The PDK used here is ASAP7 with modified .lib files: the timing, capacitance and power values were changed, while the .lef, .gds and wire RC files are unchanged. All results below are for the modified .lib, and differ from what the original PDK gives.

`config.mk`:
```
export PLATFORM = asap7
export DESIGN_NAME = vend_dispense_ctrl
export DESIGN_NICKNAME = d
export VERILOG_FILES = /design/src/rtl/vend_dispense_ctrl.sv
export SDC_FILE = /design/constraint.sdc
export NUM_CORES = 1
export LEC_CHECK = 0
export ABC_AREA = 1
export BC_NLDM_LIB_FILES = /design/modified/asap7sc7p5t_AO_RVT_FF_nldm_211120.lib /design/modified/asap7sc7p5t_INVBUF_RVT_FF_nldm_220122.lib /design/modified/asap7sc7p5t_OA_RVT_FF_nldm_211120.lib /design/modified/asap7sc7p5t_SIMPLE_RVT_FF_nldm_211120.lib /design/modified/asap7sc7p5t_SEQ_RVT_FF_nldm_220123.lib
export BUFFER_PORTS_ARGS = -buffer_cell BUFx2_ASAP7_75t_R
export CAP_MARGIN = 25
export CELL_PAD_IN_SITES_DETAIL_PLACEMENT = 0
export CELL_PAD_IN_SITES_GLOBAL_PLACEMENT = 2
export CORE_MARGIN = 1
export CORE_UTILIZATION = 35
export CORNER = BC
export CTS_CLUSTER_DIAMETER = 10
export CTS_CLUSTER_SIZE = 28
export DETAILED_ROUTE_END_ITERATION = 7
export GPL_ROUTABILITY_DRIVEN = 0
export PLACE_DENSITY_LB_ADDON = 0.1
export SLEW_MARGIN = 15
export SYNTH_ARGS = -nofsm -noshare
export SYNTH_HDL_FRONTEND = slang
export SYNTH_SLANG_ARGS = --single-unit
```
`constraint.sdc`:
```
# times in ps, capacitances in fF
create_clock -name CLK50 -period 330 [get_ports CLK50]
set_clock_uncertainty 10 [all_clocks]
set_input_delay 0 -clock CLK50 [delete_from_list [all_inputs] [get_ports CLK50]]
set_output_delay 0 -clock CLK50 [all_outputs]
set_load 1 [all_outputs]
```
`src/rtl/vend_dispense_ctrl.sv`:
```
// Vending machine actuator sequencer: turns one vend request into an item
// solenoid pulse followed by one coin-ejector pulse per quarter of change.
module vend_dispense_ctrl #(
    parameter int unsigned PULSE_CYCLES = 2_500_000,
    parameter int unsigned GAP_CYCLES   = 2_500_000
) (
    input  logic       CLK50,
    input  logic       RES,
    input  logic       vend_valid,
    input  logic       T,
    input  logic [1:0] C,
    output logic       item_sol,
    output logic       coin_sol,
    output logic       busy,
    output logic       done,
    output logic [1:0] coins_left,
    output logic [7:0] sales_cnt,
    output logic       overrun
);

    localparam int unsigned MAX_CYCLES = (PULSE_CYCLES > GAP_CYCLES) ? PULSE_CYCLES : GAP_CYCLES;
    localparam int unsigned TW         = (MAX_CYCLES > 1) ? $clog2(MAX_CYCLES) : 1;
    localparam logic [TW-1:0] PULSE_LOAD = TW'(PULSE_CYCLES - 1);
    localparam logic [TW-1:0] GAP_LOAD   = TW'(GAP_CYCLES - 1);

    typedef enum logic [2:0] {
        IDLE     = 3'd0,
        ITEM_ON  = 3'd1,
        ITEM_GAP = 3'd2,
        COIN_ON  = 3'd3,
        COIN_GAP = 3'd4,
        DONE     = 3'd5
    } state_t;

    state_t        state;
    state_t        state_nxt;
    logic [TW-1:0] timer;
    logic [TW-1:0] timer_nxt;
    logic [1:0]    coins_nxt;
    logic [7:0]    sales_nxt;
    logic          overrun_nxt;
    logic          expired;

    assign expired = (timer == '0);

    // State, timer, counters and solenoid drives; outputs decode next state so
    // they change on the same edge as the state register.
    always_ff @(posedge CLK50) begin
        if (RES) begin
            state      <= IDLE;
            timer      <= '0;
            coins_left <= 2'd0;
            sales_cnt  <= 8'd0;
            overrun    <= 1'b0;
            item_sol   <= 1'b0;
            coin_sol   <= 1'b0;
            busy       <= 1'b0;
            done       <= 1'b0;
        end else begin
            state      <= state_nxt;
            timer      <= timer_nxt;
            coins_left <= coins_nxt;
            sales_cnt  <= sales_nxt;
            overrun    <= overrun_nxt;
            item_sol   <= (state_nxt == ITEM_ON);
            coin_sol   <= (state_nxt == COIN_ON);
            busy       <= (state_nxt != IDLE);
            done       <= (state_nxt == DONE);
        end
    end

    // Next-state, timer reload and counter updates.
    always_comb begin
        state_nxt   = state;
        timer_nxt   = timer;
        coins_nxt   = coins_left;
        sales_nxt   = sales_cnt;
        overrun_nxt = overrun;

        // No queue: any request outside IDLE is dropped and remembered.
        if (vend_valid && (state != IDLE)) begin
            overrun_nxt = 1'b1;
        end

        case (state)
            IDLE: begin
                if (vend_valid) begin
                    if (T) begin
                        state_nxt = ITEM_ON;
                        timer_nxt = PULSE_LOAD;
                        coins_nxt = C;
                    end else if (C != 2'd0) begin
                        state_nxt = COIN_ON;
                        timer_nxt = PULSE_LOAD;
                        coins_nxt = C;
                    end
                end
            end
            ITEM_ON: begin
                if (expired) begin
                    state_nxt = ITEM_GAP;
                    timer_nxt = GAP_LOAD;
                    if (sales_cnt != 8'hFF) begin
                        sales_nxt = sales_cnt + 8'd1;
                    end
                end else begin
                    timer_nxt = timer - TW'(1);
                end
            end
            ITEM_GAP, COIN_GAP: begin
                if (expired) begin
                    if (coins_left != 2'd0) begin
                        state_nxt = COIN_ON;
                        timer_nxt = PULSE_LOAD;
                    end else begin
                        state_nxt = DONE;
                    end
                end else begin
                    timer_nxt = timer - TW'(1);
                end
            end
            COIN_ON: begin
                if (expired) begin
                    state_nxt = COIN_GAP;
                    timer_nxt = GAP_LOAD;
                    coins_nxt = coins_left - 2'd1;
                end else begin
                    timer_nxt = timer - TW'(1);
                end
            end
            DONE: begin
                state_nxt = IDLE;
            end
            default: begin
                state_nxt = IDLE;
            end
        endcase
    end

endmodule

```
`asap7_excerpts/config.mk`:
```
# From asap7/config.mk (excerpt)
# The design's config.mk overrides what is set with ?=.
export DONT_USE_CELLS          = *x1p*_ASAP7* *xp*_ASAP7*
export DONT_USE_CELLS          += SDF* ICG*
export IO_PLACER_H             ?= M4
export IO_PLACER_V             ?= M5
export MIN_ROUTING_LAYER       ?= M2
export MIN_CLK_ROUTING_LAYER   ?= M4
export MAX_ROUTING_LAYER       ?= M7
```
`asap7_excerpts/tech.lef`:
```
# From asap7/lef/asap7_tech_1x_201209.lef (excerpt)
LAYER M1
  TYPE ROUTING ;
  DIRECTION VERTICAL ;
  PITCH 0.036 ;
  WIDTH 0.018 ;
END M1
LAYER M2
  TYPE ROUTING ;
  DIRECTION HORIZONTAL ;
  WIDTH 0.018 ;
  PITCH 0.045 0.036 ;
END M2
LAYER M3
  TYPE ROUTING ;
  DIRECTION VERTICAL ;
  PITCH 0.036 ;
  WIDTH 0.018 ;
END M3
LAYER M4
  TYPE ROUTING ;
  DIRECTION HORIZONTAL ;
  PITCH 0.048 ;
  WIDTH 0.024 ;
END M4
LAYER M5
  TYPE ROUTING ;
  DIRECTION VERTICAL ;
  PITCH 0.048 ;
  WIDTH 0.024 ;
END M5
LAYER M6
  TYPE ROUTING ;
  DIRECTION HORIZONTAL ;
  PITCH 0.064 ;
  WIDTH 0.032 ;
END M6
LAYER M7
  TYPE ROUTING ;
  DIRECTION VERTICAL ;
  PITCH 0.064 ;
  WIDTH 0.032 ;
  TYPE ROUTING ;
  DIRECTION VERTICAL ;
END M7
# From asap7/lef/asap7sc7p5t_28_R_1x_220121a.lef (excerpt)
SITE asap7sc7p5t
  CLASS CORE ;
  SIZE 0.054 BY 0.270 ;
END asap7sc7p5t
```
`asap7_excerpts/setRC.tcl`:
```
# From asap7/setRC.tcl (excerpt)
# Resistance in kohm and capacitance in fF, per um of wire. Final timing uses extracted values instead.
set_layer_rc -layer M2 -resistance 4.62311E-02 -capacitance 1.84542E-01
set_layer_rc -layer M3 -resistance 3.63251E-02 -capacitance 1.53955E-01
set_layer_rc -layer M4 -resistance 2.03083E-02 -capacitance 1.89434E-01
set_layer_rc -layer M5 -resistance 1.93005E-02 -capacitance 1.71593E-01
set_layer_rc -layer M6 -resistance 1.18619E-02 -capacitance 1.76146E-01
set_layer_rc -layer M7 -resistance 1.25311E-02 -capacitance 1.47030E-01
set_wire_rc -signal -resistance 3.23151E-02 -capacitance 1.73323E-01
set_wire_rc -clock -resistance 5.13971E-02 -capacitance 1.44549E-01
```
`asap7_excerpts/modified/cells.lib`:
```
/* Modified .lib (not the original ASAP7 values) */
/* An excerpt, not the whole library; the values are the modified ones that the flow read. It holds,
   for a selection of cell families, the type with the most total area after synthesis of run 1. It
   also covers part of the worst setup path after layout of run 1. Delay tables are given for some
   arcs of that path, cut to the rows and columns near its slews and loads. The other tables are
   samples, cut to their first index points. All files have the units and conditions of the first.
   Everything else is left out. */
/* /design/modified/asap7sc7p5t_AO_RVT_FF_nldm_211120.lib (modified) */
library (asap7sc7p5t_AO_RVT_FF_nldm_211120) {
  delay_model : table_lookup;
  capacitive_load_unit (1,ff);
  leakage_power_unit : "1pW";
  time_unit : "1ps";
  voltage_unit : "1V";
  nom_voltage : 0.77;
  lu_table_template (delay_template_7x7_x1) {
    variable_1 : input_net_transition;
    variable_2 : total_output_net_capacitance;
  }
  power_lut_template (power_template_7x7_x1) {
    variable_1 : input_transition_time;
    variable_2 : total_output_net_capacitance;
  }
  cell (AOI21x1_ASAP7_75t_R) {
    area : 0.11664;
    leakage_power () {
      value : 84.8322;
    }
    pin (Y) {
      direction : output;
      function : "(!A1 * !B) + (!A2 * !B)";
      max_capacitance : 23.04;
      timing () {
        related_pin : "A1";
        timing_sense : negative_unate;
        timing_type : combinational;
        cell_rise (delay_template_7x7_x1) {
          index_1 ("5, 10, 20");
          index_2 ("0.36, 0.72");
          values ( \
            "6.44559, 7.56472", \
            "7.46102, 8.70515", \
            "8.85029, 10.2828" \
          );
        }
      }
      internal_power () {
        related_pin : "B";
        when : "(!A1 * !A2)";
        rise_power (power_template_7x7_x1) {
          index_1 ("5, 10, 20");
          index_2 ("0.36, 0.72");
          values ( \
            "0.42224, 0.428457", \
            "0.415134, 0.418583", \
            "0.420653, 0.421886" \
          );
        }
      }
    }
    pin (A1) {
      direction : input;
      capacitance : 1.37617;
      rise_capacitance : 1.35784;
      fall_capacitance : 1.37617;
    }
    pin (A2) {
      direction : input;
      capacitance : 1.20964;
      rise_capacitance : 1.20861;
      fall_capacitance : 1.20964;
    }
    pin (B) {
      direction : input;
      capacitance : 1.3782;
      rise_capacitance : 1.3782;
      fall_capacitance : 1.37543;
    }
  }
}
/* /design/modified/asap7sc7p5t_INVBUF_RVT_FF_nldm_220122.lib (modified) */
library (asap7sc7p5t_INVBUF_RVT_FF_nldm_211120) {
  lu_table_template (delay_template_7x7_x1) {
    variable_1 : input_net_transition;
    variable_2 : total_output_net_capacitance;
  }
  cell (BUFx2_ASAP7_75t_R) {
    area : 0.0729;
    leakage_power () {
      value : 116.551;
    }
    pin (Y) {
      direction : output;
      function : "A";
      max_capacitance : 92.16;
    }
    pin (A) {
      direction : input;
      capacitance : 0.600124;
      rise_capacitance : 0.600124;
      fall_capacitance : 0.599774;
    }
  }
  cell (BUFx6f_ASAP7_75t_R) {
    area : 0.1458;
    pin (Y) {
      direction : output;
      function : "A";
      max_capacitance : 184.32;
      timing () {
        related_pin : "A";
        timing_sense : positive_unate;
        timing_type : combinational;
        cell_fall (delay_template_7x7_x1) {
          index_1 ("20, 40, 80");
          index_2 ("5.76, 11.52, 23.04");
          values ( \
            "19.7123, 22.6666, 27.9524", \
            "24.6231, 27.7143, 33.1142", \
            "31.5373, 34.8618, 40.4506" \
          );
        }
      }
    }
    pin (A) {
      direction : input;
      capacitance : 1.38649;
      rise_capacitance : 1.38649;
      fall_capacitance : 1.3828;
    }
  }
  cell (INVx1_ASAP7_75t_R) {
    area : 0.04374;
    leakage_power () {
      value : 57.0784;
    }
    pin (Y) {
      direction : output;
      function : "!A";
      max_capacitance : 46.08;
    }
    pin (A) {
      direction : input;
      capacitance : 0.533298;
      rise_capacitance : 0.533269;
      fall_capacitance : 0.533298;
    }
  }
  cell (INVx3_ASAP7_75t_R) {
    area : 0.0729;
    pin (Y) {
      direction : output;
      function : "!A";
      max_capacitance : 92.16;
      timing () {
        related_pin : "A";
        timing_sense : negative_unate;
        timing_type : combinational;
        cell_rise (delay_template_7x7_x1) {
          index_1 ("20, 40, 80");
          index_2 ("1.44, 2.88");
          values ( \
            "11.8453, 15.532", \
            "15.6983, 20.764", \
            "21.1993, 27.8808" \
          );
        }
      }
    }
    pin (A) {
      direction : input;
      capacitance : 1.52837;
      rise_capacitance : 1.52776;
      fall_capacitance : 1.52837;
    }
  }
}
/* /design/modified/asap7sc7p5t_OA_RVT_FF_nldm_211120.lib (modified) */
library (asap7sc7p5t_OA_RVT_FF_nldm_211120) {
  lu_table_template (delay_template_7x7_x1) {
    variable_1 : input_net_transition;
    variable_2 : total_output_net_capacitance;
  }
  cell (OAI21x1_ASAP7_75t_R) {
    area : 0.11664;
    leakage_power () {
      value : 89.7431;
    }
    pin (Y) {
      direction : output;
      function : "(!A1 * !A2) + (!B)";
      max_capacitance : 46.08;
      timing () {
        related_pin : "A1";
        timing_sense : negative_unate;
        timing_type : combinational;
        cell_rise (delay_template_7x7_x1) {
          index_1 ("5, 10");
          index_2 ("0.72, 1.44, 2.88");
          values ( \
            "9.3014, 11.6388, 16.1613", \
            "11.138, 13.4388, 17.9751" \
          );
        }
      }
    }
    pin (A1) {
      direction : input;
      capacitance : 1.16486;
      rise_capacitance : 1.16486;
      fall_capacitance : 1.15142;
    }
    pin (A2) {
      direction : input;
      capacitance : 1.01418;
      rise_capacitance : 1.01295;
      fall_capacitance : 1.01418;
    }
    pin (B) {
      direction : input;
      capacitance : 1.29616;
      rise_capacitance : 1.29557;
      fall_capacitance : 1.29616;
    }
  }
}
/* /design/modified/asap7sc7p5t_SIMPLE_RVT_FF_nldm_211120.lib (modified) */
library (asap7sc7p5t_SIMPLE_RVT_FF_nldm_250407) {
  lu_table_template (delay_template_7x7) {
    variable_1 : input_net_transition;
    variable_2 : total_output_net_capacitance;
  }
  power_lut_template (power_template_7x7) {
    variable_1 : input_transition_time;
    variable_2 : total_output_net_capacitance;
  }
  cell (AND3x1_ASAP7_75t_R) {
    area : 0.08748;
    cell_leakage_power : 95.4338;
    leakage_power () {
      value : 95.4338;
    }
    pin (Y) {
      direction : output;
      function : "(A * B * C)";
      max_capacitance : 46.08;
      timing () {
        related_pin : "A";
        timing_sense : positive_unate;
        timing_type : combinational;
        cell_rise (delay_template_7x7) {
          index_1 ("5, 10");
          index_2 ("0.72, 1.44, 2.88");
          values ( \
            "22.2878, 25.9102, 32.0955", \
            "24.0647, 27.6668, 33.8426" \
          );
        }
      }
    }
    pin (A) {
      direction : input;
      capacitance : 0.718654;
      rise_capacitance : 0.717664;
      fall_capacitance : 0.718654;
    }
    pin (B) {
      direction : input;
      capacitance : 0.673692;
      rise_capacitance : 0.673692;
      fall_capacitance : 0.661404;
    }
    pin (C) {
      direction : input;
      capacitance : 0.709959;
      rise_capacitance : 0.709959;
      fall_capacitance : 0.696826;
    }
  }
  cell (NAND2x1_ASAP7_75t_R) {
    area : 0.08748;
    cell_leakage_power : 76.6739;
    leakage_power () {
      value : 76.6739;
    }
    pin (Y) {
      direction : output;
      function : "(!A) + (!B)";
      max_capacitance : 46.08;
    }
    pin (A) {
      direction : input;
      capacitance : 1.25162;
      rise_capacitance : 1.25162;
      fall_capacitance : 1.21256;
    }
    pin (B) {
      direction : input;
      capacitance : 1.25344;
      rise_capacitance : 1.25157;
      fall_capacitance : 1.25344;
    }
  }
  cell (NAND2x2_ASAP7_75t_R) {
    area : 0.1458;
    pin (Y) {
      direction : output;
      function : "(!A) + (!B)";
      max_capacitance : 92.16;
      timing () {
        related_pin : "A";
        timing_sense : negative_unate;
        timing_type : combinational;
        cell_rise (delay_template_7x7) {
          index_1 ("10, 20, 40, 80");
          index_2 ("1.44, 2.88, 5.76");
          values ( \
            "18.4168, 22.4156, 30.1802", \
            "24.0836, 28.8702, 36.9708", \
            "32.2635, 38.4193, 48.9827", \
            "44.2878, 52.3031, 66.1896" \
          );
        }
      }
      timing () {
        related_pin : "B";
        timing_sense : negative_unate;
        timing_type : combinational;
        cell_rise (delay_template_7x7) {
          index_1 ("10, 20, 40");
          index_2 ("1.44, 2.88, 5.76, 11.52");
          values ( \
            "15.6083, 19.7825, 27.6815, 43.0205", \
            "20.0355, 25.5407, 34.3135, 49.7031", \
            "26.5373, 33.6929, 45.2082, 63.2459" \
          );
        }
      }
    }
    pin (A) {
      direction : input;
      capacitance : 2.43494;
      rise_capacitance : 2.43494;
      fall_capacitance : 2.36198;
    }
    pin (B) {
      direction : input;
      capacitance : 2.57724;
      rise_capacitance : 2.57282;
      fall_capacitance : 2.57724;
    }
  }
  cell (NOR2x1_ASAP7_75t_R) {
    area : 0.08748;
    cell_leakage_power : 60.0935;
    leakage_power () {
      value : 60.0935;
    }
    pin (Y) {
      direction : output;
      function : "(!A * !B)";
      max_capacitance : 46.08;
      internal_power () {
        related_pin : "B";
        rise_power (power_template_7x7) {
          index_1 ("5, 10");
          index_2 ("0.72, 1.44, 2.88");
          values ( \
            "0.623571, 0.637982, 0.649572", \
            "0.607549, 0.6195, 0.635249" \
          );
        }
      }
    }
    pin (A) {
      direction : input;
      capacitance : 0.91513;
      rise_capacitance : 0.88431;
      fall_capacitance : 0.91513;
    }
    pin (B) {
      direction : input;
      capacitance : 0.92752;
      rise_capacitance : 0.92752;
      fall_capacitance : 0.925873;
    }
  }
  cell (NOR2x2_ASAP7_75t_R) {
    area : 0.1458;
    pin (Y) {
      direction : output;
      function : "(!A * !B)";
      max_capacitance : 92.16;
      timing () {
        related_pin : "B";
        timing_sense : negative_unate;
        timing_type : combinational;
        cell_fall (delay_template_7x7) {
          index_1 ("10, 20, 40, 80, 160");
          index_2 ("2.88, 5.76");
          values ( \
            "10.4729, 14.4915", \
            "13.1704, 17.9514", \
            "16.7011, 22.9515", \
            "21.424, 29.6662", \
            "27.7384, 38.4649" \
          );
        }
      }
    }
    pin (A) {
      direction : input;
      capacitance : 1.77098;
      rise_capacitance : 1.71258;
      fall_capacitance : 1.77098;
    }
    pin (B) {
      direction : input;
      capacitance : 1.87033;
      rise_capacitance : 1.87033;
      fall_capacitance : 1.86678;
    }
  }
  cell (OR2x2_ASAP7_75t_R) {
    area : 0.08748;
    cell_leakage_power : 184.762;
    leakage_power () {
      value : 184.762;
    }
    pin (Y) {
      direction : output;
      function : "(A) + (B)";
      max_capacitance : 92.16;
      timing () {
        related_pin : "A";
        timing_sense : positive_unate;
        timing_type : combinational;
        cell_rise (delay_template_7x7) {
          index_1 ("5, 10");
          index_2 ("1.44, 2.88");
          values ( \
            "25.8535, 30.1166", \
            "28.6784, 32.9304" \
          );
        }
      }
    }
    pin (A) {
      direction : input;
      capacitance : 0.539672;
      rise_capacitance : 0.52782;
      fall_capacitance : 0.539672;
    }
    pin (B) {
      direction : input;
      capacitance : 0.537719;
      rise_capacitance : 0.537719;
      fall_capacitance : 0.537183;
    }
  }
  cell (XOR2x2_ASAP7_75t_R) {
    area : 0.16038;
    cell_leakage_power : 214.499;
    leakage_power () {
      value : 214.499;
    }
    pin (Y) {
      direction : output;
      function : "(A * !B) + (!A * B)";
      max_capacitance : 92.16;
      timing () {
        related_pin : "A";
        timing_sense : non_unate;
        timing_type : combinational;
        cell_rise (delay_template_7x7) {
          index_1 ("5, 10");
          index_2 ("1.44, 2.88, 5.76");
          values ( \
            "44.36, 49.3247, 57.776", \
            "47.1778, 52.1504, 60.6" \
          );
        }
      }
    }
    pin (A) {
      direction : input;
      capacitance : 0.85641;
      rise_capacitance : 0.790098;
      fall_capacitance : 0.85641;
    }
    pin (B) {
      direction : input;
      capacitance : 0.930296;
      rise_capacitance : 0.930296;
      fall_capacitance : 0.924672;
    }
  }
}
/* /design/modified/asap7sc7p5t_SEQ_RVT_FF_nldm_220123.lib (modified) */
library (asap7sc7p5t_SEQ_RVT_FF_nldm_220123) {
  lu_table_template (delay_template_7x7) {
    variable_1 : input_net_transition;
    variable_2 : total_output_net_capacitance;
  }
  power_lut_template (passive_power_template_7x1) {
    variable_1 : input_transition_time;
  }
  cell (DFFHQNx1_ASAP7_75t_R) {
    area : 0.2916;
    leakage_power () {
      value : 146.177;
    }
    pin (QN) {
      direction : output;
      function : "IQN";
      max_capacitance : 46.08;
    }
    pin (CLK) {
      direction : input;
      capacitance : 0.490689;
      rise_capacitance : 0.486402;
      fall_capacitance : 0.490689;
      internal_power () {
        when : "(!D * !QN)";
        fall_power (passive_power_template_7x1) {
          index_1 ("5, 10, 20");
          values ( \
            "0.788333, 0.78197, 0.776306" \
          );
        }
      }
    }
    pin (D) {
      direction : input;
      capacitance : 0.584069;
      rise_capacitance : 0.584069;
      fall_capacitance : 0.582101;
    }
    ff (IQN,IQNN) {
      clocked_on : "CLK";
      next_state : "!D";
    }
  }
  cell (DFFHQNx2_ASAP7_75t_R) {
    area : 0.30618;
    pin (QN) {
      direction : output;
      function : "IQN";
      max_capacitance : 92.16;
      timing () {
        related_pin : "CLK";
        timing_sense : non_unate;
        timing_type : rising_edge;
        cell_fall (delay_template_7x7) {
          index_1 ("10, 20, 40, 80");
          index_2 ("2.88, 5.76");
          values ( \
            "75.5919, 86.4216", \
            "80.1295, 90.958", \
            "86.6897, 97.5116", \
            "95.2808, 106.118" \
          );
        }
      }
    }
    pin (CLK) {
      direction : input;
      capacitance : 0.490641;
      rise_capacitance : 0.48637;
      fall_capacitance : 0.490641;
    }
    pin (D) {
      direction : input;
      capacitance : 0.58426;
      rise_capacitance : 0.58426;
      fall_capacitance : 0.582266;
    }
    ff (IQN,IQNN) {
      clocked_on : "CLK";
      next_state : "!D";
    }
  }
}
```
# results with the modified .lib
Word-level counts from Yosys, hierarchy flattened:

Index checks and enable logic that the tools add are counted.

* bits in registers: 40
* logic and storage cells: 58
* input bits: 6
* output and inout port bits: 15

* reductions and logical operators: 14
* $add $sub $neg: 3
* mux-type cells: 20
* equal/unequal tests: 12

Operator list (number)
* 2-to-1 mux 22 bit: 6
* case mux 22 bit (3 select lines): 1
* zero test 22 bit: 1
* subtractor 22 x 1 -> 22 bit, second input constant: 1
* 2-to-1 mux 3 bit: 7
* case mux 3 bit (4 select lines): 1
* equality test 3 x 2 -> 1 bit, second input constant: 3
* nonzero test 3 bit: 3
* adder 8 x 1 -> 8 bit, second input constant: 1
* 2-to-1 mux 2 bit: 4
* != test 8 bit, second input constant: 1
* AND reduction 4 bit: 2
* equality test 3 x 1 -> 1 bit, second input constant: 2
* equality test 3 bit, second input constant: 2
* != test 3 bit, second input constant: 2
* nonzero test 2 bit: 3
* != test 2 bit, second input constant: 2
* case mux 2 bit (2 select lines): 1
* OR reduction 2 bit: 2
* zero test 3 bit: 1
* AND reduction 3 bit: 1
* subtractor 2 x 1 -> 2 bit, second input constant: 1
* logical AND 1 bit: 1

Logic depth before layout (Yosys ltp):

Gate-level depths: netlist of run 1.

* word-level depth: 6
* depth in mapped cells: 13
* mapped depth without buffers: 13

Worst setup path before layout of run 1:

No wires, ideal clock.

* path type: register to register
* start point: register timer[8]
* end point: register timer[16]
* data arrival time: 328.2 ps
* clock period less this slack: 352.1 ps
* data required time: 306.1 ps
* library setup time: 13.9 ps
* stages on the path, launching flop included: 11
* path buffers: 1
* slack: -22.1 ps
* path through: DFFHQNx1 > NAND2x2 > NOR2x2 > INVx1 > NOR2x1 > NAND2x2 > NOR3x2 > AOI21x1 > BUFx6f > NOR2x1 > OA21x2

* cells in the longest elaborated chain, start to end: 3
* elaborated cells on any way between the ends: 7
* those cells by class: add/sub: 1; eq/ne: 1; mux: 3; reduce/logical: 2

RTL lines
* start: declaration: RTL line 37 `logic [TW-1:0] timer;`
* start signal: assignment: RTL line 61 `timer <= timer_nxt;`
* subtractor 22 x 1 -> 22 bit / zero test 22 bit (equally long branches)
* 2-to-1 mux 22 bit, or another cell as far along: RTL line 111 `if (expired) begin`
* case mux 22 bit (3 select lines) / AND reduction 4 bit (equally long branches)

Several ways; a longest one is shown, not always the timed one.
A chain may end at the register's enable or synchronous reset.

Worst setup path in the final report of run 1:

* start point: register timer[9]
* end point: register sales_cnt[0]

* cells in the longest elaborated chain, start to end: 2

RTL lines
* zero test 22 bit: RTL line 44 `assign expired = (timer == '0);`
* AND reduction 3 bit (no source line)
* end signal: assignment: RTL line 63 `sales_cnt <= sales_nxt;`
* end: declaration: RTL line 17 `output logic [7:0] sales_cnt,`

Every way passes these cells.

The excerpt's cells in the synthesized netlist of run 1:

Cells by type
* DFFHQNx1: number 40, area 11.664 um^2
* NOR2x1: number 61, area 5.336 um^2
* AOI21x1: number 41, area 4.782 um^2
* INVx1: number 69, area 3.018 um^2
* OAI21x1: number 17, area 1.983 um^2
* NAND2x1: number 22, area 1.925 um^2
* NOR2x2: number 11, area 1.604 um^2
* AND3x1: number 17, area 1.487 um^2
* XOR2x2: number 6, area 0.962 um^2
* NAND2x2: number 5, area 0.729 um^2
* BUFx2: number 6, area 0.437 um^2
* INVx3: number 6, area 0.437 um^2
* BUFx6f: number 1, area 0.146 um^2
* OR2x2: number 1, area 0.087 um^2
* other types (13): number 67, area 7.261 um^2
* all cells: number 370, area 41.859 um^2

Worst setup path after layout of run 1, arc by arc:

With extracted wires. A load is pins plus wire; the timer also models wire resistance, so a delay can differ from the table's value at that load.

* path type: register to register
* clock arrival at the launching flip-flop: 46.6 ps

Arcs
* DFFHQNx2: pins CLK -> QN, edge in and out rise -> fall, input wire delay 0.0 ps, slew at the input 20.2 ps, load capacitance 3.27 fF, arc delay 81.6 ps, output arrival 128.2 ps
* NAND2x2: pins A -> Y, edge in and out fall -> rise, input wire delay 0.2 ps, slew at the input 36.7 ps, load capacitance 2.87 fF, arc delay 36.8 ps, output arrival 165.2 ps
* NOR2x2: pins B -> Y, edge in and out rise -> fall, input wire delay 0.2 ps, slew at the input 39.7 ps, load capacitance 5.01 fF, arc delay 21.1 ps, output arrival 186.4 ps
* NAND2x2: pins B -> Y, edge in and out fall -> rise, input wire delay 0.4 ps, slew at the input 28.3 ps, load capacitance 3.45 fF, arc delay 30.8 ps, output arrival 217.6 ps
* NOR3x2: pins A -> Y, edge in and out rise -> fall, input wire delay 0.2 ps, slew at the input 35.8 ps, load capacitance 6.75 fF, arc delay 24.4 ps, output arrival 242.2 ps
* BUFx6f: pins A -> Y, edge in and out fall -> fall, input wire delay 1.5 ps, slew at the input 33.5 ps, load capacitance 7.60 fF, arc delay 23.6 ps, output arrival 267.2 ps
* NAND2x2: pins B -> Y, edge in and out fall -> rise, input wire delay 1.2 ps, slew at the input 12.9 ps, load capacitance 2.04 fF, arc delay 18.8 ps, output arrival 287.2 ps
* NOR2x2: pins B -> Y, edge in and out rise -> fall, input wire delay 0.2 ps, slew at the input 41.4 ps, load capacitance 4.53 fF, arc delay 20.1 ps, output arrival 307.4 ps
* INVx3: pins A -> Y, edge in and out fall -> rise, input wire delay 0.9 ps, slew at the input 25.8 ps, load capacitance 2.70 fF, arc delay 16.5 ps, output arrival 324.8 ps
* NOR2x2: pins B -> Y, edge in and out rise -> fall, input wire delay 0.2 ps, slew at the input 19.6 ps, load capacitance 3.04 fF, arc delay 13.2 ps, output arrival 338.2 ps
* NOR2x1: pins A -> Y, edge in and out fall -> rise, input wire delay 0.2 ps, slew at the input 15.0 ps, load capacitance 0.72 fF, arc delay 10.1 ps, output arrival 348.5 ps

* data arrival time: 348.6 ps
* data required time: 357.2 ps
* slack: 8.6 ps

# results with the modified .lib
==> results summary, run 1 <==
The largest individual stage delay along the critical path comes from the cell DFFHQNx2_ASAP7_75t_R. The library cells used most frequently in the layout, excluding fill and tap cells, are 54 x NOR2x1_ASAP7_75t_R, 52 x BUFx3_ASAP7_75t_R, 51 x INVx1_ASAP7_75t_R. The number of nets in the finished design is 464. The placeable core region is approximately 120 sq um. The signal on the critical path passes through NAND2x2 -> NOR2x2 -> NAND2x2 -> NOR3x2 -> BUFx6f -> NAND2x2 -> NOR2x2 -> INVx3 -> NOR2x2 -> NOR2x1. The sequential cell area is between 10 and 15 sq um. Among all flip-flop cells after synthesis, the most frequent one is DFFHQNx1_ASAP7_75t_R. The maximum single-stage delay on the critical path is 82 ps. Setup violations remaining at the end of the flow were counted as 0.

The clock transition at the registers of the reported paths came out at between 20 and 25 ps. The cell count after synthesis came out at 370. For this block, the via count after detailed routing is 2933.

For the worst-skew pair, the clock arrives at the later sink with an insertion delay of 47 ps. The via-per-instance ratio came out at 5.44. The register-to-register setup slack came out at 9 ps. The smallest clock period supported by the final layout is computed as 321 ps. The achievable clock frequency is around 3100 MHz.

STA classifies the critical path endpoint as a register. The number of distinct standard cells referenced by the synthesized netlist is 27. Together, buffers and inverters on the worst path number 2.

For this design the ratio of total power to cell area is between 10000 and 15000 nW/um^2. The die width came out at 12.9 um. The detailed-routing iteration count for the pre-antenna-repair pass is 2. For the final routed database, the setup TNS stands at 0 ps. The area share of the largest cell type after synthesis came out at 27.9%. The filler cell count is 671. Summing the sequential cell areas from Yosys gives approximately 28% of the chip area. The total count of hold-check failures in the final report was 0. The number of nets produced by synthesis came out at ~380. The largest vdd supply drop came out at 3.06 mV. Setup repair after global routing could not meet its margin everywhere. For hold timing, the worst endpoint is busy. The share of final-layout standard cells stronger than drive strength 1 is 44.2%.

The critical path is of the register to register type. The maximum buffer depth of the clock tree is 2. Leaving out fill and tap cells, the most frequent cell in the layout is NOR2x1_ASAP7_75t_R. The largest net degree at the start of global routing is 25. The root buffer cell chosen for the clock tree is BUFx4_ASAP7_75t_R. The CTS tree is done. Net switching is between 30 and 40% of the power.

The number of sinks handled by clock tree synthesis is 40. The final period utilization is a little over nine tenths. The detailed placement HPWL is 586 um. The analysis attributes to net switching a power of 0.000238 W. For the pin with the worst max-slew slack, the measured transition is about 160 ps.

The headroom to the max-slew limit came out at 50.0%. The warning count from the yosys run came out at 1. The total of buffers placed on input and output ports is 20. STA classifies the critical path startpoint as a register.

The cell family contributing the most delay on the critical path is simple AND/OR/NAND/NOR gates. The repair_antennas step left the layout with diodes totalling 0. The max-cap violation count came out at 0. The global-route congestion overflow total came out at 0.

The synthesized design spends more area on one cell type than any other, namely DFFHQNx1_ASAP7_75t_R. The worst hold path passes through 6 cells. STA puts the critical path data arrival time at 349 ps. The proportion of power drawn by flip-flops and latches came out at 35.6%. The mean routed wirelength per cell came out at between 1 and 1.5 um. For this configuration, the core starts out at a cell density of 35.5%. The number of DRC markers after the initial detailed-route iteration is 14. The layout-stage area growth over the synthesis result came out at 27.3%. The overall fraction of global-route tracks in use is 6.15%. STA puts the critical path data required time at 357 ps.

The initialized floorplan defines 40 standard-cell rows. Summing every instance area after synthesis gives 41.9 sq um. After synthesis, the mean cell area works out to around 0.11 sq um. The largest fanout of any net on the critical path came out at 5.

The startpoint identified for the worst hold timing path is C[0]. The total area of multi-input combinational cells came out at 26.3 sq um. The post-route non-filler standard cell count is 539. The number of remaining DRC errors is 0. The TritonCTS buffer count came out at 5. The startpoint of the worst register-to-register path is timer[9]. The share of total power in combinational logic came out at between 40% and 50%.

The number of nets with antenna violations after detailed routing is 0. The floorplan step defined a die boundary enclosing between 150 and 200 sq um. The first-pass GRT wire length is about 1300 um.

The clock network burns a little under a fifth of the power. The worst register-to-register path ends at sales_cnt[0]. Ranked by total cell area, the synthesized netlist is headed by DFFHQNx1_ASAP7_75t_R 28%, NOR2x1_ASAP7_75t_R 13%, AOI21x1_ASAP7_75t_R 11%, INVx1_ASAP7_75t_R 7.2%, OAI21x1_ASAP7_75t_R 4.7%. The internal power component came out at about 0.0004 W. The total placed cells including tap cells is 508. The via count of the first global-routing pass was 2980.

From bottom edge to top edge, the die measures approximately 13 um. The H-tree was split into 2 levels. The depth of the worst register-to-register path came out at 10. The path class of the tightest hold or removal check is input port to register. The final layout contains routed wiring with a total length of 759 um. In this run the static leakage power is approximately 42 nW. The max-slew violation count came out at 0. 21 I/O pins were placed. The flow ran to the end, and the final reports show no timing, DRC or antenna violations. In this run, synthesis produced a sequential element count of 40. The proportion of register bits with asynchronous set or reset after synthesis is 0%.
power groups by stage:
stage | Combinational, W | Sequential, W | Clock [W]
after floorplan | 0.000223 | 0.000243 | 0
after CTS | 0.000290 | 0.000231 | 0.000120
final | 0.000300 | 0.000231 | 0.000117
after detailed placement | 0.000279 | 0.000239 | 0
after global placement | 0.000278 | 0.000239 | 0
after global routing | 0.000316 | 0.000232 | 0.000126
registers in the layout (all words and copies together) (netlist names):
signal and count:
sales_cnt 8, state 3, coins_left 2, done 1, overrun 1, coin_sol 1
timer 22, busy 1, item_sol 1
Yosys cell counts (2+ instances only):
cell type              n
BUFx2_ASAP7_75t_R      6
AND2x2_ASAP7_75t_R     7
NOR2x1_ASAP7_75t_R    61
NAND2x1_ASAP7_75t_R   22
BUFx3_ASAP7_75t_R      2
NAND2x2_ASAP7_75t_R    5
INVx3_ASAP7_75t_R      6
OA21x2_ASAP7_75t_R    13
AND3x1_ASAP7_75t_R    17
INVx2_ASAP7_75t_R     10
OAI21x1_ASAP7_75t_R   17
NOR2x2_ASAP7_75t_R    11
NOR3x1_ASAP7_75t_R     8
DFFHQNx1_ASAP7_75t_R  40
INVx1_ASAP7_75t_R     69
AOI21x1_ASAP7_75t_R   41
AO21x1_ASAP7_75t_R    19
NOR3x2_ASAP7_75t_R     2
XOR2x2_ASAP7_75t_R     6
area by class of cell:
class | count | share of cell area [%]
Clock inverter | 3 | 0.492
Tap cell | 80 | 4.38
Sequential cell | 40 | 22.0
Multi-Input combinational cell | 235 | 49.3
Clock buffer | 5 | 0.957
Inverter | 85 | 8.12
Timing Repair Buffer | 91 | 14.8
stage by stage:
step | setup slack (ps) | power, W | hold WS [ps] | instance area (sq um) | utilization, %
2_1_floorplan | -14.7 | 0.000465 | 6.90 | 43.0 | -
5_1_grt | -3.68 | 0.000673 | 5.94 | 53.3 | 45.2
6_report | 8.61 | 0.000648 | 2.90 | 53.3 | 45.2
3_5_place_dp | -15.8 | 0.000518 | 24.1 | 50.0 | 42.5
3_3_place_gp | -12.0 | 0.000517 | 24.1 | 50.0 | 42.5
4_1_cts | 0.210 | 0.000641 | 2.46 | 52.3 | 44.4
metal layers:
metal / track usage, % / vias to the layer above / wire length, um
M7: 0 / - / 0
M6: 0 / 0 / 0
M5: 1.53 / 0 / 13
M4: 1.82 / 12 / 30
M3: 12.9 / 49 / 384
M2: 13.6 / 1559 / 330
M1: - / 1313 / -
tightest hold or removal path: stages:
cell                 delay (ps)
BUFx2_ASAP7_75t_R            11
BUFx2_ASAP7_75t_R            14
OAI21x1_ASAP7_75t_R          11
OA21x2_ASAP7_75t_R           17
AO21x1_ASAP7_75t_R           19
NOR2x1_ASAP7_75t_R            9
worst max path at each step:
| stage | start | to | slack (ps) | depth (start not counted) |
|---|---|---|---|---|
| finish | timer[9] | sales_cnt[0] | 9 | 10 |
| CTS | timer[9] | timer[20] | 0.2 | 11 |
| global placement | timer[9] | timer[1] | -12 | 8 |
| detailed placement | timer[9] | timer[1] | -16 | 8 |
| floorplan | timer[1] | sales_cnt[1] | -15 | 10 |
| global route | timer[9] | timer[20] | -4 | 12 |
logic make-up (layout without fill, tap and decap cells):
group,after synthesis,count (layout),synth area share (%)
compound gates,94,94,25.1
xor+xnor,7,7,2.68
simple gates,134,134,32.6
buf+inv,95,184,11.7
flops,40,40,27.9
repair_timing:
action	4_1_cts	5_1_grt
resized for setup	0	19
setup buffers	5	4
hold buffers	14	0
hold endpoints to repair	25	0
endpoints found under the setup margin	17	19
pin swaps	2	11
Power figures use the tool's default switching activity.
==> inputs of run 2 (changes only) <==
--- a/config.mk
+++ b/config.mk
@@ -7,7 +7,7 @@
 export LEC_CHECK = 0
 export ABC_AREA = 1
 export BC_NLDM_LIB_FILES = /design/modified/asap7sc7p5t_AO_RVT_FF_nldm_211120.lib /design/modified/asap7sc7p5t_INVBUF_RVT_FF_nldm_220122.lib /design/modified/asap7sc7p5t_OA_RVT_FF_nldm_211120.lib /design/modified/asap7sc7p5t_SIMPLE_RVT_FF_nldm_211120.lib /design/modified/asap7sc7p5t_SEQ_RVT_FF_nldm_220123.lib
-export BUFFER_PORTS_ARGS = -buffer_cell BUFx2_ASAP7_75t_R
+export BUFFER_PORTS_ARGS = -buffer_cell BUFx3_ASAP7_75t_R
 export CAP_MARGIN = 25
 export CELL_PAD_IN_SITES_DETAIL_PLACEMENT = 0
 export CELL_PAD_IN_SITES_GLOBAL_PLACEMENT = 2
==> constraint.sdc (replaced) <==
# times in ps, capacitances in fF
create_clock -name CLK50 -period 330 [get_ports CLK50]
set_clock_uncertainty 10 [all_clocks]
set_input_delay 33 -clock CLK50 [delete_from_list [all_inputs] [get_ports CLK50]]
set_output_delay 33 -clock CLK50 [all_outputs]
set_load 1 [all_outputs]
# results with the modified .lib
==> run 2 against run 1 <==
Compared with the run above:
- clock-buffer cell count rose by 2
- register-to-register slack improved by 3 ps
- sequential cell count is the same
- core utilization is 0.25 points lower
- power is 3.2% higher
- hold slack improved by 9.4 ps
- clock power increased by 21%
- cell area fell by 0.55%
- sequential share of layout area rose by 0.12 points
- fmax rose by 1.1%
- combinational power down 1%
- highest routed layer unchanged
==> results summary, run 2 (synthesis gave the netlist of run 1 again) <==
The filler cell count is 663. The depth of the worst register-to-register path is 11. Setup repair after global routing left no endpoint under its margin. The required time at the worst-slack endpoint came out at 349 ps.

In this run the critical register-to-register path is captured at timer[20]. TritonCTS built the clock tree. Headroom to the max-slew limit came out at 70.5%. The hold path depth came out at 4. The power after layout is roughly 0.00067 W.

The detail route stage leaves a number of antenna-violating nets equal to 0. The max-slew violation count is 0. The analysis attributes to cell leakage a power of 42.7 nW. The flow ran to the end, and the final reports show no timing, DRC or antenna violations. The floorplan step defined a core boundary enclosing 118 sq um. The detailed placement HPWL came out at 603 um. The register-to-register setup slack is 12 ps. The end point of the most critical hold path is coins_left[1]. The critical path is of the register to register type.

The H-tree was split into 2 levels. The share of final-layout standard cells stronger than drive strength 1 is 42.2%. Counting along the longest clock path gives a buffer depth of 2. The via-per-instance ratio is 5.42. The achievable clock frequency came out at 3150 MHz. The number of DRC markers after the initial detailed-route iteration came out at 12. The layout-stage area growth over the synthesis result came out at 26.6%. The worst path in the final design needs a cycle of 318 ps, including I/O delays and setup.

The M3 layer usage reported by global route is a little under an eighth. timer holds more flip-flops than any other register. The global-route track usage on M4 came out at 2.51%. The die footprint came out at 167 sq um. The via count of the first global-routing pass is around 2800.

The number of inserted diodes came out at 0. The total count of hold-check failures in the final report came out at 0. The later pin in the worst-skew pair is clocked with a latency of around 48 ps. Timing analysis after detailed placement gives a worst setup slack of -11.7 ps. The critical path launch point type is a register. The I/O pin count came out at 21. The pin slew with the least headroom to its limit is 94.4 ps. In this run the power density over the cells is between 10000 and 15000 nW/um^2. The total area of multi-input combinational cells is 26.1 sq um. The first global-routing pass estimated 1260 um of wire. CTS placed an instance of BUFx4_ASAP7_75t_R at the clock tree root. The overall fraction of global-route tracks in use is around 6%.

The die width is 12.9 um. The worst hold path begins at C[1]. For this run, the detailed router's first-pass iteration total came to 2. The routed layout has slightly below 3000 vias. The floorplan row count came out at 40. Leaving out fill and tap cells, the most frequent cell in the layout is BUFx3_ASAP7_75t_R. The critical path data arrival time is 337 ps. The total detailed-routing wirelength came out at 757 um. The startpoint of the worst register-to-register path is timer[9]. The busiest layer in global routing is M2.

The max-cap violation count came out at 0. The total overflow left after global routing is 0. The sequential cell area came out at 11.7 sq um. The register with the most flip-flops in the layout has 22 of them. Setup violations remaining at the end of the flow were counted as 0. Global routing used 13.5% of the available M2 tracks. The number of remaining DRC errors came out at 0. Clock-pin slew was measured on the worst setup and hold paths at 20 ps.

The mean routed wirelength per cell came out at 1.42 um. The number of nets in the finished design came out at about 460. The largest net degree at the start of global routing came out at 26. Clock tree synthesis found a total of 40 sinks.

The kind of end point of the critical path is a register. The worst path meets setup with 12.1 ps of slack. From bottom edge to top edge, the die measures 12.9 um. The initial cell density of the core is 35.5%.

Buffers placed on the I/O ports in this run total 20. The classification of the worst-slack hold path is input port to register. Of all nets on the critical path, the largest fanout is 4.

Clock tree synthesis inserted a total of 5 buffers. In the final layout, the registers with the most flip-flops are timer x22, sales_cnt x8, state x3. For this run, the share of the core covered by cells in the final layout is 45.0%.

The final critical path takes up 96.3% of the cycle. The library cells used most frequently in the layout, excluding fill and tap cells, are 76 x BUFx3_ASAP7_75t_R, 58 x NOR2x1_ASAP7_75t_R, 54 x INVx1_ASAP7_75t_R. The worst-case IR drop observed on VDD is approximately 3.7 mV.
run 2: cell types whose count changed in the layout (fill, tap and decap cells not counted), sizes merged:
cell	before	now
BUF	96	92
INV	88	86
run 2: stage by stage:
stage          cell area (sq um)  setup TNS (ps)  instances  hold slack (ps)
6_report                    53.0               0        533             12.3
5_1_grt                     53.0               0        533             10.1
4_1_cts                     52.4               0        529             10.8
3_5_place_dp                50.5           -41.9        511             51.6
3_3_place_gp                50.5           -17.5        511             51.5
2_1_floorplan               43.0            -254        370             39.9
run 2: worst max-delay path by stage:
stage,start,end,cells past startpoint
after global placement,timer[9],timer[1],8
after detailed placement,timer[9],timer[1],8
after CTS,timer[8],timer[18],10
after floorplan,timer[1],sales_cnt[1],10
final,timer[9],timer[20],11
after global routing,timer[9],timer[20],11
run 2: report_power, final:
group | total [W] | internal (W) | switching [W]
sequential | 0.000232 | 0.000220 | 0.0000112
clock | 0.000142 | 0.0000773 | 0.0000648
combinational | 0.000296 | 0.000137 | 0.000159
run 2: metal layers:
layer / part of all wire [%] / wire (um) / vias up
M5: 2.0 / 15 / 0
M3: 48 / 365 / 63
M6: 0 / 0 / 0
M7: 0 / 0 / -
M2: 44 / 335 / 1510
M1: - / - / 1301
M4: 5.3 / 40 / 15
run 2: repair_timing:
| action | 4_1_cts | 5_1_grt |
|---|---|---|
| gates cloned | 0 | 0 |
| gates resized for setup | 1 | 11 |
| hold buffers | 4 | 0 |
| setup buffers | 6 | 4 |
| endpoints found under the setup margin | 12 | 12 |
| hold endpoints to repair | 4 | 0 |
| pin swaps | 3 | 10 |
run 2: worst max-delay path: stages, from the launching register on:
cell and delay [ps]:
DFFHQNx2_ASAP7_75t_R 81, NAND2x2_ASAP7_75t_R 36, NOR2x2_ASAP7_75t_R 22, NAND2x2_ASAP7_75t_R 31, NOR3x2_ASAP7_75t_R 21, BUFx3_ASAP7_75t_R 21
NOR2x2_ASAP7_75t_R 11, BUFx4f_ASAP7_75t_R 20, OAI21x1_ASAP7_75t_R 11, NOR2x1_ASAP7_75t_R 8, INVx1_ASAP7_75t_R 13, AOI21x1_ASAP7_75t_R 10
run 2: area by class of cell:
| type | count | share of cell area, % |
|---|---|---|
| Multi-Input combinational cell | 235 | 49.2 |
| Timing Repair Buffer | 85 | 14.4 |
| Clock inverter | 1 | 0.165 |
| Inverter | 85 | 8.11 |
| Clock buffer | 7 | 1.62 |
| Sequential cell | 40 | 22.1 |
| Tap cell | 80 | 4.40 |
